The PDK used here is ASAP7 with modified .lib files: the timing, capacitance and power values were changed, while the .lef, .gds and wire RC files are unchanged. All results below are for the modified .lib, and differ from what the original PDK gives.

==> src/rtl/ksa_shuffle_engine.sv <==
`default_nettype none
// +--------------------------------------------------------------------------+
// | ksa_shuffle_engine : self-sequencing RC4 key schedule over a 1-port S RAM |
// | Revision 1.0                                                             |
// +--------------------------------------------------------------------------+
module ksa_shuffle_engine #(
  parameter int KEY_BYTES  = 3,
  parameter int RD_LATENCY = 1
) (
  input  logic                   CLOCK_50,
  input  logic                   reset,
  input  logic                   start,
  input  logic                   init_en,
  input  logic [KEY_BYTES*8-1:0] secret_key,
  input  logic [7:0]             mem_rdata,
  output logic [7:0]             mem_addr,
  output logic [7:0]             mem_wdata,
  output logic                   mem_we,
  output logic                   busy,
  output logic                   done
);

  localparam int            KW       = (KEY_BYTES > 1) ? $clog2(KEY_BYTES) : 1;
  localparam logic [KW-1:0] C_K_LAST = KW'(KEY_BYTES - 1);
  localparam logic [1:0]    C_W_LAST = 2'(RD_LATENCY - 1);

  typedef enum logic [3:0] {
    S_IDLE    = 4'd0,
    S_FILL    = 4'd1,
    S_RD_SI   = 4'd2,
    S_WAIT_SI = 4'd3,
    S_CALC_J  = 4'd4,
    S_RD_SJ   = 4'd5,
    S_WAIT_SJ = 4'd6,
    S_WR_SI   = 4'd7,
    S_WR_SJ   = 4'd8,
    S_NEXT    = 4'd9,
    S_DONE    = 4'd10
  } state_t;

  state_t                 r_state;
  state_t                 w_next;
  logic [7:0]             r_i;
  logic [7:0]             r_j;
  logic [7:0]             r_si;
  logic [7:0]             r_sj;
  logic [KW-1:0]          r_k;
  logic [1:0]             r_wcnt;
  logic [KEY_BYTES*8-1:0] r_key;
  logic [7:0]             w_key_byte;
  logic                   w_wait_last;

  assign w_wait_last = (r_wcnt == C_W_LAST);

  // key[0] sits in the most significant byte of the captured key
  always_comb begin
    w_key_byte = 8'h00;
    for (int n = 0; n < KEY_BYTES; n++) begin
      if (r_k == KW'(n)) w_key_byte = r_key[(KEY_BYTES-1-n)*8 +: 8];
    end
  end

  always_ff @(posedge CLOCK_50) begin
    if (reset) r_state <= S_IDLE;
    else       r_state <= w_next;
  end

  always_comb begin
    w_next    = r_state;
    mem_addr  = 8'h00;
    mem_wdata = 8'h00;
    mem_we    = 1'b0;
    busy      = (r_state != S_IDLE);
    done      = 1'b0;
    case (r_state)
      S_IDLE:    if (start) w_next = init_en ? S_FILL : S_RD_SI;
      S_FILL: begin
        mem_we    = 1'b1;
        mem_addr  = r_i;
        mem_wdata = r_i;
        if (r_i == 8'hFF) w_next = S_RD_SI;
      end
      S_RD_SI: begin
        mem_addr = r_i;
        w_next   = S_WAIT_SI;
      end
      S_WAIT_SI: begin
        mem_addr = r_i;
        if (w_wait_last) w_next = S_CALC_J;
      end
      S_CALC_J:  w_next = S_RD_SJ;
      S_RD_SJ: begin
        mem_addr = r_j;
        w_next   = S_WAIT_SJ;
      end
      S_WAIT_SJ: begin
        mem_addr = r_j;
        if (w_wait_last) w_next = S_WR_SI;
      end
      S_WR_SI: begin
        mem_we    = 1'b1;
        mem_addr  = r_i;
        mem_wdata = r_sj;
        w_next    = S_WR_SJ;
      end
      // when i == j this second write lands last and restores the same value
      S_WR_SJ: begin
        mem_we    = 1'b1;
        mem_addr  = r_j;
        mem_wdata = r_si;
        w_next    = S_NEXT;
      end
      S_NEXT:    w_next = (r_i == 8'hFF) ? S_DONE : S_RD_SI;
      S_DONE: begin
        done   = 1'b1;
        w_next = S_IDLE;
      end
      default:   w_next = S_IDLE;
    endcase
  end

  always_ff @(posedge CLOCK_50) begin
    if (reset) begin
      r_i    <= 8'h00;
      r_j    <= 8'h00;
      r_si   <= 8'h00;
      r_sj   <= 8'h00;
      r_k    <= '0;
      r_wcnt <= 2'd0;
      r_key  <= '0;
    end else begin
      case (r_state)
        S_IDLE: if (start) begin
          r_key  <= secret_key;
          r_i    <= 8'h00;
          r_j    <= 8'h00;
          r_k    <= '0;
          r_wcnt <= 2'd0;
        end
        S_FILL: r_i <= r_i + 8'd1;
        S_WAIT_SI: begin
          if (w_wait_last) begin
            r_si   <= mem_rdata;
            r_wcnt <= 2'd0;
          end else begin
            r_wcnt <= r_wcnt + 2'd1;
          end
        end
        S_CALC_J: r_j <= r_j + r_si + w_key_byte;
        S_WAIT_SJ: begin
          if (w_wait_last) begin
            r_sj   <= mem_rdata;
            r_wcnt <= 2'd0;
          end else begin
            r_wcnt <= r_wcnt + 2'd1;
          end
        end
        S_NEXT: if (r_i != 8'hFF) begin
          r_i <= r_i + 8'd1;
          r_k <= (r_k == C_K_LAST) ? '0 : r_k + 1'b1;
        end
        default: ;
      endcase
    end
  end

endmodule
`default_nettype wire

==> config.mk <==
export PLATFORM = asap7
export DESIGN_NAME = ksa_shuffle_engine
export DESIGN_NICKNAME = d
export VERILOG_FILES = /design/src/rtl/ksa_shuffle_engine.sv
export SDC_FILE = /design/constraint.sdc
export NUM_CORES = 1
export LEC_CHECK = 0
export BC_NLDM_LIB_FILES = /design/modified/asap7sc7p5t_AO_RVT_FF_nldm_211120.lib /design/modified/asap7sc7p5t_INVBUF_RVT_FF_nldm_220122.lib /design/modified/asap7sc7p5t_OA_RVT_FF_nldm_211120.lib /design/modified/asap7sc7p5t_SIMPLE_RVT_FF_nldm_211120.lib /design/modified/asap7sc7p5t_SEQ_RVT_FF_nldm_220123.lib
export BUFFER_PORTS_ARGS = -buffer_cell BUFx2_ASAP7_75t_R
export CAP_MARGIN = 20
export CORE_ASPECT_RATIO = 0.75
export CORE_MARGIN = 1
export CORE_UTILIZATION = 58
export CORNER = BC
export DETAILED_ROUTE_END_ITERATION = 8
export PLACE_DENSITY_LB_ADDON = 0.12
export SKIP_LAST_GASP = 1
export SYNTH_ARGS = -nofsm -noshare
export SYNTH_HDL_FRONTEND = slang
export SYNTH_SLANG_ARGS = --single-unit
==> constraint.sdc <==
# times in ps, capacitances in fF
create_clock -name CLOCK_50 -period 485 [get_ports CLOCK_50]
set_clock_uncertainty 10 [all_clocks]
set_input_delay 24.25 -clock CLOCK_50 [delete_from_list [all_inputs] [get_ports CLOCK_50]]
set_output_delay 24.25 -clock CLOCK_50 [all_outputs]
set_load 2 [all_outputs]
==> asap7_excerpts/config.mk <==
# Excerpt of asap7/config.mk
# A value set with ?= is a default, which the design's own settings replace.
export DONT_USE_CELLS          = *x1p*_ASAP7* *xp*_ASAP7*
export DONT_USE_CELLS          += SDF* ICG*
export PLACE_DENSITY ?= 0.60
export MIN_ROUTING_LAYER       ?= M2
export MIN_CLK_ROUTING_LAYER   ?= M4
export MAX_ROUTING_LAYER       ?= M7
==> asap7_excerpts/tech.lef <==
# Excerpt of asap7/lef/asap7_tech_1x_201209.lef
LAYER M1
  TYPE ROUTING ;
  DIRECTION VERTICAL ;
  PITCH 0.036 ;
  WIDTH 0.018 ;
END M1
LAYER M2
  TYPE ROUTING ;
  DIRECTION HORIZONTAL ;
  WIDTH 0.018 ;
  PITCH 0.045 0.036 ;
END M2
LAYER M3
  TYPE ROUTING ;
  DIRECTION VERTICAL ;
  PITCH 0.036 ;
  WIDTH 0.018 ;
END M3
LAYER M4
  TYPE ROUTING ;
  DIRECTION HORIZONTAL ;
  PITCH 0.048 ;
  WIDTH 0.024 ;
END M4
LAYER M5
  TYPE ROUTING ;
  DIRECTION VERTICAL ;
  PITCH 0.048 ;
  WIDTH 0.024 ;
END M5
LAYER M6
  TYPE ROUTING ;
  DIRECTION HORIZONTAL ;
  PITCH 0.064 ;
  WIDTH 0.032 ;
END M6
LAYER M7
  TYPE ROUTING ;
  DIRECTION VERTICAL ;
  PITCH 0.064 ;
  WIDTH 0.032 ;
  TYPE ROUTING ;
  DIRECTION VERTICAL ;
END M7
# Excerpt of asap7/lef/asap7sc7p5t_28_R_1x_220121a.lef
SITE asap7sc7p5t
  CLASS CORE ;
  SIZE 0.054 BY 0.270 ;
END asap7sc7p5t
==> asap7_excerpts/setRC.tcl <==
# Excerpt of asap7/setRC.tcl
# Resistance in kohm and capacitance in fF, per um of wire. Final timing uses extracted values instead.
set_layer_rc -layer M2 -resistance 4.62311E-02 -capacitance 1.84542E-01
set_layer_rc -layer M3 -resistance 3.63251E-02 -capacitance 1.53955E-01
set_layer_rc -layer M4 -resistance 2.03083E-02 -capacitance 1.89434E-01
set_layer_rc -layer M5 -resistance 1.93005E-02 -capacitance 1.71593E-01
set_layer_rc -layer M6 -resistance 1.18619E-02 -capacitance 1.76146E-01
set_layer_rc -layer M7 -resistance 1.25311E-02 -capacitance 1.47030E-01
set_wire_rc -signal -resistance 3.23151E-02 -capacitance 1.73323E-01
set_wire_rc -clock -resistance 5.13971E-02 -capacitance 1.44549E-01
==> asap7_excerpts/modified/cells.lib <==
/* modified .lib (not the original values) */
/* An excerpt, not the whole library; the values are the modified ones that the flow read. Cells:
   for some kinds of gate, the type with the most instances after synthesis of run 1. It also covers
   part of the worst setup path after layout of run 1. Delay tables are given for some arcs of that
   path, cut to the rows and columns near its slews and loads. Of an arc's conditions, only those
   that set its delay on the path are kept. Further tables are examples, with their first few index
   points only. Units and nominal conditions, the same in each file, are given once. Other cells,
   attributes and tables are omitted. */
/* /design/modified/asap7sc7p5t_AO_RVT_FF_nldm_211120.lib (modified) */
library (asap7sc7p5t_AO_RVT_FF_nldm_211120) {
  delay_model : table_lookup;
  capacitive_load_unit (1,ff);
  leakage_power_unit : "1pW";
  time_unit : "1ps";
  voltage_unit : "1V";
  nom_voltage : 0.77;
  lu_table_template (delay_template_7x7_x1) {
    variable_1 : input_net_transition;
    variable_2 : total_output_net_capacitance;
  }
  cell (AO21x1_ASAP7_75t_R) {
    area : 0.08748;
    leakage_power () {
      value : 127.944;
    }
    pin (Y) {
      direction : output;
      function : "(A1 * A2) + (B)";
      timing () {
        related_pin : "A1";
        timing_sense : positive_unate;
        timing_type : combinational;
        cell_fall (delay_template_7x7_x1) {
          index_1 ("10, 20, 40");
          index_2 ("0.72, 1.44, 2.88");
          values ( \
            "18.742, 21.3394, 25.847", \
            "22.1648, 24.7835, 29.2996", \
            "27.1728, 29.8504, 34.4961" \
          );
        }
      }
    }
    pin (A1) {
      direction : input;
      capacitance : 0.551807;
      rise_capacitance : 0.551807;
      fall_capacitance : 0.544321;
    }
    pin (A2) {
      direction : input;
      capacitance : 0.564414;
      rise_capacitance : 0.564414;
      fall_capacitance : 0.564261;
    }
    pin (B) {
      direction : input;
      capacitance : 0.564672;
      rise_capacitance : 0.557868;
      fall_capacitance : 0.564672;
    }
  }
}
/* /design/modified/asap7sc7p5t_INVBUF_RVT_FF_nldm_220122.lib (modified) */
library (asap7sc7p5t_INVBUF_RVT_FF_nldm_211120) {
  lu_table_template (delay_template_7x7_x1) {
    variable_1 : input_net_transition;
    variable_2 : total_output_net_capacitance;
  }
  cell (BUFx2_ASAP7_75t_R) {
    area : 0.0729;
    leakage_power () {
      value : 113.942;
    }
    pin (Y) {
      direction : output;
      function : "A";
    }
    pin (A) {
      direction : input;
      capacitance : 0.438552;
      rise_capacitance : 0.438552;
      fall_capacitance : 0.438297;
    }
  }
  cell (BUFx3_ASAP7_75t_R) {
    area : 0.08748;
    pin (Y) {
      direction : output;
      function : "A";
      timing () {
        related_pin : "A";
        timing_sense : positive_unate;
        timing_type : combinational;
        cell_rise (delay_template_7x7_x1) {
          index_1 ("40, 80");
          index_2 ("11.52, 23.04, 46.08");
          values ( \
            "30.8877, 41.6416, 63.0785", \
            "35.958, 46.7765, 68.2183" \
          );
        }
      }
    }
    pin (A) {
      direction : input;
      capacitance : 0.52707;
      rise_capacitance : 0.526958;
      fall_capacitance : 0.52707;
    }
  }
  cell (INVx1_ASAP7_75t_R) {
    area : 0.04374;
    leakage_power () {
      value : 33.5947;
    }
    pin (Y) {
      direction : output;
      function : "!A";
      timing () {
        related_pin : "A";
        timing_sense : negative_unate;
        timing_type : combinational;
        cell_rise (delay_template_7x7_x1) {
          index_1 ("5, 10, 20");
          index_2 ("0.72, 1.44, 2.88");
          values ( \
            "9.11207, 12.5768, 19.3613", \
            "11.7051, 15.5272, 22.2811", \
            "15.3748, 20.4516, 28.4515" \
          );
        }
      }
    }
    pin (A) {
      direction : input;
      capacitance : 0.670042;
      rise_capacitance : 0.670004;
      fall_capacitance : 0.670042;
    }
  }
}
/* /design/modified/asap7sc7p5t_OA_RVT_FF_nldm_211120.lib (modified) */
library (asap7sc7p5t_OA_RVT_FF_nldm_211120) {
  lu_table_template (delay_template_7x7_x1) {
    variable_1 : input_net_transition;
    variable_2 : total_output_net_capacitance;
  }
  power_lut_template (power_template_7x7_x1) {
    variable_1 : input_transition_time;
    variable_2 : total_output_net_capacitance;
  }
  cell (OA211x2_ASAP7_75t_R) {
    area : 0.11664;
    leakage_power () {
      value : 220.839;
    }
    pin (Y) {
      direction : output;
      function : "(A1 * B * C) + (A2 * B * C)";
      internal_power () {
        related_pin : "C";
        when : "(!A1 * A2 * B)";
        rise_power (power_template_7x7_x1) {
          index_1 ("5, 10, 20");
          index_2 ("1.44, 2.88, 5.76");
          values ( \
            "0.133029, 0.136507, 0.141859", \
            "0.131795, 0.135155, 0.140554", \
            "0.130264, 0.133103, 0.134758" \
          );
        }
      }
    }
    pin (A1) {
      direction : input;
      capacitance : 0.568224;
      rise_capacitance : 0.563471;
      fall_capacitance : 0.568224;
    }
    pin (A2) {
      direction : input;
      capacitance : 0.59894;
      rise_capacitance : 0.59857;
      fall_capacitance : 0.59894;
    }
    pin (B) {
      direction : input;
      capacitance : 0.458868;
      rise_capacitance : 0.458868;
      fall_capacitance : 0.451806;
    }
    pin (C) {
      direction : input;
      capacitance : 0.469624;
      rise_capacitance : 0.469624;
      fall_capacitance : 0.461099;
    }
  }
  cell (OAI21x1_ASAP7_75t_R) {
    area : 0.11664;
    pin (Y) {
      direction : output;
      function : "(!A1 * !A2) + (!B)";
      timing () {
        related_pin : "A1";
        timing_sense : negative_unate;
        timing_type : combinational;
        cell_rise (delay_template_7x7_x1) {
          index_1 ("10, 20");
          index_2 ("0.72, 1.44");
          values ( \
            "11.7771, 14.2099", \
            "15.0181, 18.0271" \
          );
        }
      }
    }
    pin (A1) {
      direction : input;
      capacitance : 1.30117;
      rise_capacitance : 1.30117;
      fall_capacitance : 1.28617;
    }
    pin (A2) {
      direction : input;
      capacitance : 1.13287;
      rise_capacitance : 1.13149;
      fall_capacitance : 1.13287;
    }
    pin (B) {
      direction : input;
      capacitance : 1.44783;
      rise_capacitance : 1.44718;
      fall_capacitance : 1.44783;
    }
  }
}
/* /design/modified/asap7sc7p5t_SIMPLE_RVT_FF_nldm_211120.lib (modified) */
library (asap7sc7p5t_SIMPLE_RVT_FF_nldm_250407) {
  lu_table_template (delay_template_7x7) {
    variable_1 : input_net_transition;
    variable_2 : total_output_net_capacitance;
  }
  power_lut_template (power_template_7x7) {
    variable_1 : input_transition_time;
    variable_2 : total_output_net_capacitance;
  }
  cell (AND2x2_ASAP7_75t_R) {
    area : 0.08748;
    cell_leakage_power : 104.184;
    leakage_power () {
      value : 104.184;
    }
    pin (Y) {
      direction : output;
      function : "(A * B)";
      timing () {
        related_pin : "A";
        timing_sense : positive_unate;
        timing_type : combinational;
        cell_rise (delay_template_7x7) {
          index_1 ("5, 10, 20");
          index_2 ("1.44, 2.88");
          values ( \
            "18.7645, 21.9776", \
            "20.017, 23.227", \
            "22.2523, 25.4793" \
          );
        }
      }
    }
    pin (A) {
      direction : input;
      capacitance : 0.537251;
      rise_capacitance : 0.537251;
      fall_capacitance : 0.526524;
    }
    pin (B) {
      direction : input;
      capacitance : 0.54816;
      rise_capacitance : 0.547332;
      fall_capacitance : 0.54816;
    }
  }
  cell (FAx1_ASAP7_75t_R) {
    area : 0.20412;
    cell_leakage_power : 223.962;
    leakage_power () {
      value : 223.962;
    }
    pin (CON) {
      direction : output;
      function : "(!A * !B) + (!A * !CI) + (!B * !CI)";
      timing () {
        related_pin : "CI";
        timing_sense : negative_unate;
        timing_type : combinational;
        when : "(A * !B)";
        cell_fall (delay_template_7x7) {
          index_1 ("20, 40, 80");
          index_2 ("0.72, 1.44, 2.88, 5.76");
          values ( \
            "17.0332, 20.5415, 27.1947, 40.3156", \
            "21.375, 25.9999, 33.8199, 47.153", \
            "26.8672, 32.8728, 43.1788, 59.8349" \
          );
        }
      }
    }
    pin (SN) {
      direction : output;
      function : "(A * B * !CI) + (A * !B * CI) + (!A * B * CI) + (!A * !B * !CI)";
    }
    pin (A) {
      direction : input;
      capacitance : 1.79809;
      rise_capacitance : 1.79809;
      fall_capacitance : 1.79643;
    }
    pin (B) {
      direction : input;
      capacitance : 1.97294;
      rise_capacitance : 1.97006;
      fall_capacitance : 1.97294;
    }
    pin (CI) {
      direction : input;
      capacitance : 1.45314;
      rise_capacitance : 1.45116;
      fall_capacitance : 1.45314;
    }
  }
  cell (NAND2x1_ASAP7_75t_R) {
    area : 0.08748;
    cell_leakage_power : 123.409;
    leakage_power () {
      value : 123.409;
    }
    pin (Y) {
      direction : output;
      function : "(!A) + (!B)";
      timing () {
        related_pin : "B";
        timing_sense : negative_unate;
        timing_type : combinational;
        cell_fall (delay_template_7x7) {
          index_1 ("20, 40");
          index_2 ("0.72, 1.44");
          values ( \
            "10.9134, 14.4401", \
            "13.0701, 17.803" \
          );
        }
      }
      internal_power () {
        related_pin : "B";
        rise_power (power_template_7x7) {
          index_1 ("5, 10");
          index_2 ("0.72, 1.44");
          values ( \
            "0.134676, 0.147244", \
            "0.122832, 0.133737" \
          );
        }
      }
    }
    pin (A) {
      direction : input;
      capacitance : 0.938713;
      rise_capacitance : 0.938713;
      fall_capacitance : 0.90942;
    }
    pin (B) {
      direction : input;
      capacitance : 0.940078;
      rise_capacitance : 0.938678;
      fall_capacitance : 0.940078;
    }
  }
  cell (NOR2x1_ASAP7_75t_R) {
    area : 0.08748;
    cell_leakage_power : 57.3411;
    leakage_power () {
      value : 57.3411;
    }
    pin (Y) {
      direction : output;
      function : "(!A * !B)";
      timing () {
        related_pin : "A";
        timing_sense : negative_unate;
        timing_type : combinational;
        cell_rise (delay_template_7x7) {
          index_1 ("40, 80, 160");
          index_2 ("1.44, 2.88, 5.76");
          values ( \
            "19.8638, 26.6058, 38.1065", \
            "24.5354, 33.1073, 47.1074", \
            "30.1381, 41.5627, 59.5134" \
          );
        }
      }
    }
    pin (A) {
      direction : input;
      capacitance : 0.795291;
      rise_capacitance : 0.768508;
      fall_capacitance : 0.795291;
    }
    pin (B) {
      direction : input;
      capacitance : 0.806059;
      rise_capacitance : 0.806059;
      fall_capacitance : 0.804628;
    }
  }
  cell (OR3x1_ASAP7_75t_R) {
    area : 0.08748;
    cell_leakage_power : 98.289;
    leakage_power () {
      value : 98.289;
    }
    pin (Y) {
      direction : output;
      function : "(A) + (B) + (C)";
      timing () {
        related_pin : "A";
        timing_sense : positive_unate;
        timing_type : combinational;
        cell_rise (delay_template_7x7) {
          index_1 ("5, 10, 20");
          index_2 ("0.72, 1.44");
          values ( \
            "14.479, 17.4958", \
            "16.5187, 19.5393", \
            "19.3047, 22.3689" \
          );
        }
      }
    }
    pin (A) {
      direction : input;
      capacitance : 0.53603;
      rise_capacitance : 0.53603;
      fall_capacitance : 0.535023;
    }
    pin (B) {
      direction : input;
      capacitance : 0.502813;
      rise_capacitance : 0.493197;
      fall_capacitance : 0.502813;
    }
    pin (C) {
      direction : input;
      capacitance : 0.52994;
      rise_capacitance : 0.519194;
      fall_capacitance : 0.52994;
    }
  }
  cell (XNOR2x2_ASAP7_75t_R) {
    area : 0.16038;
    cell_leakage_power : 231.548;
    leakage_power () {
      value : 231.548;
    }
    pin (Y) {
      direction : output;
      function : "(A * B) + (!A * !B)";
      timing () {
        related_pin : "A";
        timing_sense : non_unate;
        timing_type : combinational;
        cell_rise (delay_template_7x7) {
          index_1 ("5, 10");
          index_2 ("1.44, 2.88");
          values ( \
            "24.4677, 27.1432", \
            "25.831, 28.5129" \
          );
        }
      }
    }
    pin (A) {
      direction : input;
      capacitance : 1.04977;
      rise_capacitance : 1.04356;
      fall_capacitance : 1.04977;
    }
    pin (B) {
      direction : input;
      capacitance : 0.98391;
      rise_capacitance : 0.98391;
      fall_capacitance : 0.89067;
    }
  }
}
/* /design/modified/asap7sc7p5t_SEQ_RVT_FF_nldm_220123.lib (modified) */
library (asap7sc7p5t_SEQ_RVT_FF_nldm_220123) {
  lu_table_template (delay_template_7x7) {
    variable_1 : input_net_transition;
    variable_2 : total_output_net_capacitance;
  }
  power_lut_template (passive_power_template_7x1) {
    variable_1 : input_transition_time;
  }
  cell (DFFHQNx1_ASAP7_75t_R) {
    area : 0.2916;
    leakage_power () {
      value : 185.359;
    }
    pin (QN) {
      direction : output;
      function : "IQN";
      timing () {
        related_pin : "CLK";
        timing_sense : non_unate;
        timing_type : rising_edge;
        cell_rise (delay_template_7x7) {
          index_1 ("5, 10, 20, 40");
          index_2 ("2.88, 5.76");
          values ( \
            "51.0395, 61.9794", \
            "52.8866, 63.8512", \
            "56.0048, 66.9466", \
            "60.4568, 71.3972" \
          );
        }
      }
    }
    pin (CLK) {
      direction : input;
      capacitance : 0.558551;
      rise_capacitance : 0.55367;
      fall_capacitance : 0.558551;
      internal_power () {
        when : "(!D * !QN)";
        fall_power (passive_power_template_7x1) {
          index_1 ("5, 10");
          values ( \
            "0.452562, 0.448909" \
          );
        }
      }
    }
    pin (D) {
      direction : input;
      capacitance : 0.664844;
      rise_capacitance : 0.664844;
      fall_capacitance : 0.662604;
    }
    ff (IQN,IQNN) {
      clocked_on : "CLK";
      next_state : "!D";
    }
  }
}
# results with the modified .lib
; The excerpt's cells in the synthesized netlist of run 1
[synth_cell_usage]
columns = cell, n, total_area_um2
row1 = DFFHQNx1, 64, 18.662
row2 = INVx1, 53, 2.318
row3 = OA211x2, 50, 5.832
row4 = NAND2x1, 45, 3.937
row5 = BUFx2, 33, 2.406
row6 = AO21x1, 31, 2.712
row7 = OR3x1, 19, 1.662
row8 = AND2x2, 14, 1.225
row9 = XNOR2x2, 10, 1.604
row10 = FAx1, 8, 1.633
row11 = NOR2x1, 8, 0.700
row12 = OAI21x1, 4, 0.467
row13 = BUFx3, 3, 0.262
row14 = other types (21), 80, 10.396
row15 = all cells, 422, 53.815

; Cell delays on the worst setup path of the routed design of run 1
; Extracted parasitics: loads include the wires, and delays are computed at the effective capacitance, not at the whole load.
[layout_launch]
kind = flip-flop to flip-flop
launch_clk_at_ps = 47.3
[layout_path_arcs]
columns = cell, arc, edges, input_wire_delay_ps, in_slew_ps, fanout, load_fF, arc_delay_ps
row1 = DFFHQNx1, CLK to QN, rise to rise, 0.0, 18.3, 6, 4.21, 60.4
row2 = BUFx3, A to Y, rise to rise, 0.2, 41.3, 14, 11.58, 30.5
row3 = NAND2x1, B to Y, rise to fall, 1.0, 29.4, 1, 0.53, 10.8
row4 = OA211x2, B to Y, fall to fall, 0.0, 14.0, 1, 0.61, 34.5
row5 = AO21x1, B to Y, fall to fall, 0.0, 11.7, 1, 1.63, 22.7
row6 = FAx1, CI to SN, fall to fall, 0.1, 14.3, 3, 3.00, 63.7
row7 = NOR2x1, A to Y, fall to rise, 0.2, 69.6, 1, 1.51, 23.7
row8 = FAx1, CI to CON, rise to fall, 0.1, 28.1, 2, 2.25, 26.7
row9 = MAJx2, B to Y, fall to fall, 0.1, 40.8, 1, 1.00, 32.8
row10 = MAJx2, C to Y, fall to fall, 0.1, 11.1, 2, 2.16, 24.8
row11 = MAJx2, C to Y, fall to fall, 0.2, 13.4, 1, 1.02, 23.2
row12 = MAJx2, C to Y, fall to fall, 0.1, 10.5, 2, 1.97, 24.2
row13 = AO21x1, A1 to Y, fall to fall, 0.1, 12.1, 1, 1.35, 21.7
row14 = OAI21x1, A1 to Y, fall to rise, 0.1, 13.5, 1, 0.75, 13.0
[layout_capture]
arrival_ps = 462.4
t_required_ps = 507.8
setup_slack_ps = 45.4

# results with the modified .lib
==> results of run 1 <==
==> layer usage <==
metal / track usage / vias to the layer above / share of wire
M3: 0.178 / 315 / 0.44
M7: 0 / - / 0
M1: - / 1611 / -
M6: 0 / 0 / 0
M2: 0.244 / 2193 / 0.41
M5: 0.0280 / 0 / 0.033
M4: 0.0444 / 43 / 0.12
==> path summary, 6_finish.rpt <==
check	start	end	slack, ps
worst min-delay path	secret_key[6]	r_key[6]$_SDFFE_PP0P_	2
worst max-delay path	r_k[1]$_SDFFE_PP0P_	r_j[7]$_SDFFE_PP0P_	45
worst max register to register	r_k[1]$_SDFFE_PP0P_	r_j[7]$_SDFFE_PP0P_	45
worst min register to register	r_wcnt[0]$_SDFFE_PP0P_	r_wcnt[0]$_SDFFE_PP0P_	57
==> stage by stage <==
stage          power (mW)  hold WS, ps  area [µm²]
2_1_floorplan       0.467         29.7        53.8
3_3_place_gp        0.501         39.5        57.2
3_5_place_dp        0.504         39.2        57.2
4_1_cts             0.685        0.455        62.1
5_1_grt             0.712       0.0881        62.9
6_report            0.689         2.01        62.9
==> cell type report <==
cell class,instances,share of cell area
Clock buffer,13,0.0341
Sequential cell,64,0.297
Tap cell,60,0.0278
Inverter,53,0.0371
Clock inverter,3,0.00394
Multi-Input combinational cell,269,0.480
Timing Repair Buffer,103,0.120
==> power groups by stage <==
| stage | clock network (mW) | registers, mW | logic, mW |
|---|---|---|---|
| final | 0.180 | 0.202 | 0.306 |
| after global routing | 0.187 | 0.204 | 0.322 |
| after CTS | 0.180 | 0.202 | 0.303 |
| after detailed placement | 0 | 0.206 | 0.297 |
| after global placement | 0 | 0.206 | 0.295 |
| after floorplan | 0 | 0.190 | 0.277 |
==> flip-flops by register name, summed over array words and instances, names as in the netlist <==
register  count
r_k           2
r_state       4
r_key        24
r_sj          8
r_i           8
r_wcnt        2
r_j           8
r_si          8
==> critical path, cell delays in order (launching register included) <==
cell	delay (ps)
DFFHQNx1	60
BUFx3	30
NAND2x1	11
OA211x2	35
AO21x1	23
FAx1	64
NOR2x1	24
FAx1	27
MAJx2	33
MAJx2	25
MAJx2	23
MAJx2	24
AO21x1	22
OAI21x1	13
==> cell families (layout without fill, tap and decap cells) <==
family,Yosys count,in the layout,synth area share
AO/OA/AOI/OAI,128,128,0.278
AND/OR/NAND/NOR,113,113,0.195
buffers and inverters,89,172,0.0927
adder cells (fa/ha/maj),13,13,0.0425
flip-flops,64,64,0.347
XOR/XNOR,15,15,0.0450
==> cell usage in the layout (no fill, tap or decap), drive strengths merged, types with 10 or more instances in the layout <==
cell,n
INV,56
OAI22,13
XNOR2,10
AND2,15
DFFHQN,64
OR3,19
OA211,50
NAND2,45
AO21,31
BUF,116
OA21,10
==> flow_summary_export.csv, run 1 <==
group,metric,value,unit
global_routing,grt_max_degree,54,
layout,fin_util,0.701,
worst_setup_path,ff2ff_path_depth,13,
routing,drtIter0Drc,151,
routing,wirelength,1.13,mm
global_routing,grtUsageTotal,0.101,
sta,timing.final.crit_share,0.906,
sta,max_freq,2270,MHz
global_routing,grt_pass1_vias,3664,
floorplanning,core-area,89.7,µm²
synthesis,synthArstFlopShare,0,
floorplanning,die_w,13.1,µm
layout,drive_above_1_share,0.448,
status,status,"finished clean",
layout,nets,544,
worst_setup_path,cp-start-kind,"flip-flop",
sta,report.final.slew_viol_count,0,
synthesis,yosysTopAreaCell,"DFFHQNx1",
clock_network,clock_latency,48,ps
worst_setup_path,worstPathRequired,508,ps
global_routing,grt_pass1_wl,1.77,mm
routing,via_count,4162,
synthesis,yosysSeqAreaShare,0.347,
clock_network,cts_tree,"done",
synthesis,postSynthAreaPerCell,0.128,µm²
floorplanning,fp-row-count,30,
sta,setup-violations-final,0,
placement,port-buffer-count,54,
synthesis,synthTopCellsByCount,"DFFHQNx1 (64), INVx1 (53), OA211x2 (50), NAND2x1 (45), BUFx2 (33)",
sta,tightest_slew,218,ps
layout,area_delta_synth_final,16.8,%
routing,wl_per_cell,2.01,µm
sta,hold_viol_final,0,
sta,min_period,440,ps
clock_network,postCtsSetupBuffers,0,
hold_path,hp-class,"primary input to flip-flop",
clock_network,cts_buffers,9,
floorplanning,die_y,10.3,µm
synthesis,synth_seq_cells,64,
clock_network,clk_pin_slew,18,ps
worst_setup_path,end_kind,"flip-flop",
floorplanning,die_area,136,µm²
power,peakVddDrop,7640,µV
synthesis,ys_types,34,
power,seqPwrFrac,0.294,
clock_network,cts-root-buf,"BUFx4",
placement,dpl.hpwl,821,µm
clock_network,cts_htree_levels,3,
synthesis,synth.most_common_cell,"DFFHQNx1",
sta,fin_setup_tns,0,ps
layout,stdcell_count,565,
power,power.switching,303,µW
hold_path,hold_path_depth,3,
clock_network,cts_resized,0,
routing,wl_m2,460,µm
synthesis,yosysWarnings,1,
clock_network,hold_buffers,35,
clock_network,cts.sinks,64,
routing,ant_nets,0,
layout,multi_input_area,30.2,µm²
synthesis,netlist_instances,422,
layout,antenna_cells,0,
sta,rsz0062_at_grt,"false",
power,sw_frac_of_total,0.440,
synthesis,synth_top_area_frac,0.347,
routing,drt_pass1_iterations,4,
placement,place.gp.congestion,0.610,
synthesis,synthFlopType,"DFFHQNx1",
routing,m3_wirelength,495,µm
power,p_clk_frac,0.262,
routing,drc,0,
global_routing,grt_overflow,0,
placement,preCtsSetupSlack,53.3,ps
floorplanning,io_pins,55,
synthesis,syn_area,53.8,µm²
routing,vias_per_cell,7.37,
placement,dpl.cell_count,504,
sta,slew_headroom,0.319,
synthesis,syn-num-nets,466,
floorplanning,start_util,0.600,
power,pwr-share-comb,0.444,
routing,wl_m4,140,µm
run,maxCapViolCount,0,
synthesis,synthTopCellsByArea,"DFFHQNx1 (35%), OA211x2 (11%), NAND2x1 (7.3%)",
layout,seq_area,18.7,µm²
layout,fillers,457,
worst_setup_path,critPathKind,"flip-flop to flip-flop",
power,p_per_area,11000,nW/µm²
worst_setup_path,arrival,462,ps
clock_network,clock_path_buffers,2,
sta,worst_slack,45.4,ps
power,internal_power,385,µW
power,power.leakage,58.1,nW
worst_setup_path,cp_max_fo,14,
(Power assumes the default switching activity.)
==> run 2: changes to the inputs <==
PLACE_DENSITY_LB_ADDON = 0.1   (was 0.12)
SKIP_CTS_REPAIR_TIMING = 1   (was default)
# results with the modified .lib
==> run 2 against run 1 <==
Net effect: wire length is 4.0% higher; non-clock buffer count down 1; worst setup slack got worse by 24 ps; count of clock-buffer cells in the layout unchanged; flip-flop and latch count unchanged; largest power group unchanged; first-iteration DRC count decreased by 65%; combinational power rose by 1%; sequential share of layout area grew 0.13 points; utilization fell by 0.31 points.
==> flow_summary_export.csv, run 2 (synthesis gave the netlist of run 1 again) <==
group,metric,value,unit
routing,ant_nets,0,
worst_setup_path,end_kind,"flip-flop",
placement,port-buffer-count,54,
run,maxCapViolCount,0,
clock_network,cts-root-buf,"BUFx4",
hold_path,hp-class,"primary input to flip-flop",
floorplanning,io_pins,55,
clock_network,clock_path_buffers,2,
floorplanning,start_util,0.600,
clock_network,clock_latency,47,ps
sta,tightest_slew,219,ps
clock_network,cts_tree,"done",
power,peakVddDrop,5230,µV
routing,drc,0,
clock_network,cts_htree_levels,3,
global_routing,grtUsageTotal,0.104,
global_routing,grt_pass1_vias,3665,
layout,final_common_cell,"BUFx2",
layout,area_delta_synth_final,16.3,%
status,status,"finished clean",
layout,mostFrequentLayoutCells,"BUFx2 (99), DFFHQNx1 (64), INVx1 (52), OA211x2 (50), NAND2x1 (45)",
placement,dpl.hpwl,841,µm
power,p_per_area,10900,nW/µm²
sta,slew_headroom,0.314,
power,power.leakage,57.7,nW
sta,hold_viol_final,0,
worst_setup_path,crit_path_start,"r_k[0]$_SDFFE_PP0P_",
worst_setup_path,reg2reg_to,"r_j[7]$_SDFFE_PP0P_",
floorplanning,fp-row-count,30,
layout,antenna_cells,0,
routing,wl_m2,475,µm
sta,report.final.slew_viol_count,0,
worst_setup_path,r2r_start,"r_k[0]$_SDFFE_PP0P_",
worst_setup_path,cp-start-kind,"flip-flop",
sta,max_freq,2160,MHz
routing,wirelength,1.18,mm
floorplanning,core-area,89.7,µm²
routing,drt_pass1_iterations,4,
worst_setup_path,r2r_slack,22,ps
layout,nets,543,
global_routing,grt_max_degree,54,
worst_setup_path,arrival,485,ps
sta,setup-violations-final,0,
worst_setup_path,cp_max_fo,11,
sta,rsz0062_at_grt,"false",
worst_setup_path,critPathCapture,"r_j[7]$_SDFFE_PP0P_",
clock_network,clk_pin_slew,17,ps
global_routing,grt_overflow,0,
sta,fin_setup_tns,0,ps
worst_setup_path,worstPathRequired,507,ps
routing,drtIter0Drc,53,
routing,wl_per_cell,2.09,µm
floorplanning,die_area,136,µm²
placement,dpl.cell_count,503,
sta,timing.final.crit_share,0.955,
layout,drive_above_1_share,0.445,
layout,largest_register_ffs,24,
placement,place.gp.congestion,0.614,
routing,via_count,4237,
layout,stdcell_count,563,
layout,largest_register,"r_key",
routing,vias_per_cell,7.53,
clock_network,cts.sinks,64,
floorplanning,die_w,13.1,µm
floorplanning,die_y,10.3,µm
routing,m3_wirelength,516,µm
global_routing,grt_pass1_wl,1.82,mm
routing,wl_m4,139,µm
sta,min_period,463,ps
worst_setup_path,critPathKind,"flip-flop to flip-flop",
clock_network,cts_buffers,9,
worst_setup_path,ff2ff_path_depth,12,
-- run 2: cell types whose count changed in the layout (fill, tap and decap cells not counted) --
cell    delta
BUFx12     +2
BUFx24     -1
BUFx3      -1
BUFx5      -1
INVx3      +1
INVx4      -2
-- run 2: per-stage QoR --
stage	worst slack (ps)	hold slack (ps)	cell area, µm²	util	power [mW]
5_1_grt	6.83	0.562	62.6	0.698	0.707
3_3_place_gp	44.1	39.6	57.1	0.637	0.502
6_report	21.7	2.40	62.6	0.698	0.681
2_1_floorplan	54.7	29.7	53.8	-	0.467
3_5_place_dp	32.8	40.6	57.1	0.637	0.505
4_1_cts	27.3	-12.3	59.3	0.661	0.673
-- run 2: critical path, stage by stage (launching register included) --
cell and delay [ps]:
DFFHQNx1 69, INVx1 27, AND2x2 38, AO21x1 25, FAx1 69, INVx1 36, FAx1 32, MAJx2 33
MAJx2 25, MAJx2 23, MAJx2 24, AO21x1 22, OAI21x1 13
-- run 2: per-layer routing --
layer | part of all wire | global-route usage | up-vias
M1 | - | - | 1608
M6 | 0 | 0 | 0
M4 | 0.12 | 0.0392 | 54
M5 | 0.041 | 0.0344 | 0
M2 | 0.40 | 0.266 | 2265
M3 | 0.44 | 0.175 | 310
M7 | 0 | 0 | -
-- run 2: worst min-delay path by stage --
stage,cells after the start,slack (ps),end,startpoint
final,3,2,r_key[6]$_SDFFE_PP0P_,secret_key[6]
after global routing,3,0.6,r_key[10]$_SDFFE_PP0P_,secret_key[10]
after CTS,2,-12,r_state[2]$_SDFFE_PP0P_,reset
after detailed placement,2,41,r_k[1]$_SDFFE_PP0P_,reset
after global placement,2,40,r_k[1]$_SDFFE_PP0P_,reset
after floorplan,1,30,r_key[0]$_SDFFE_PP0P_,secret_key[0]
-- run 2: layout make-up --
type | count | area (µm²)
Clock inverter | 2 | 0.146
Tap cell | 60 | 1.75
Inverter | 53 | 2.33
Fill cell | 463 | 27.1
Sequential cell | 64 | 18.7
Timing Repair Buffer | 102 | 7.48
Clock buffer | 13 | 2.06
Multi-Input combinational cell | 269 | 30.2
-- run 2: power by group --
part           leakage, nW  switching, mW  internal (mW)
Clock                 2.49         0.0728         0.0962
Combinational         42.3          0.191          0.118
Sequential            12.9         0.0373          0.165
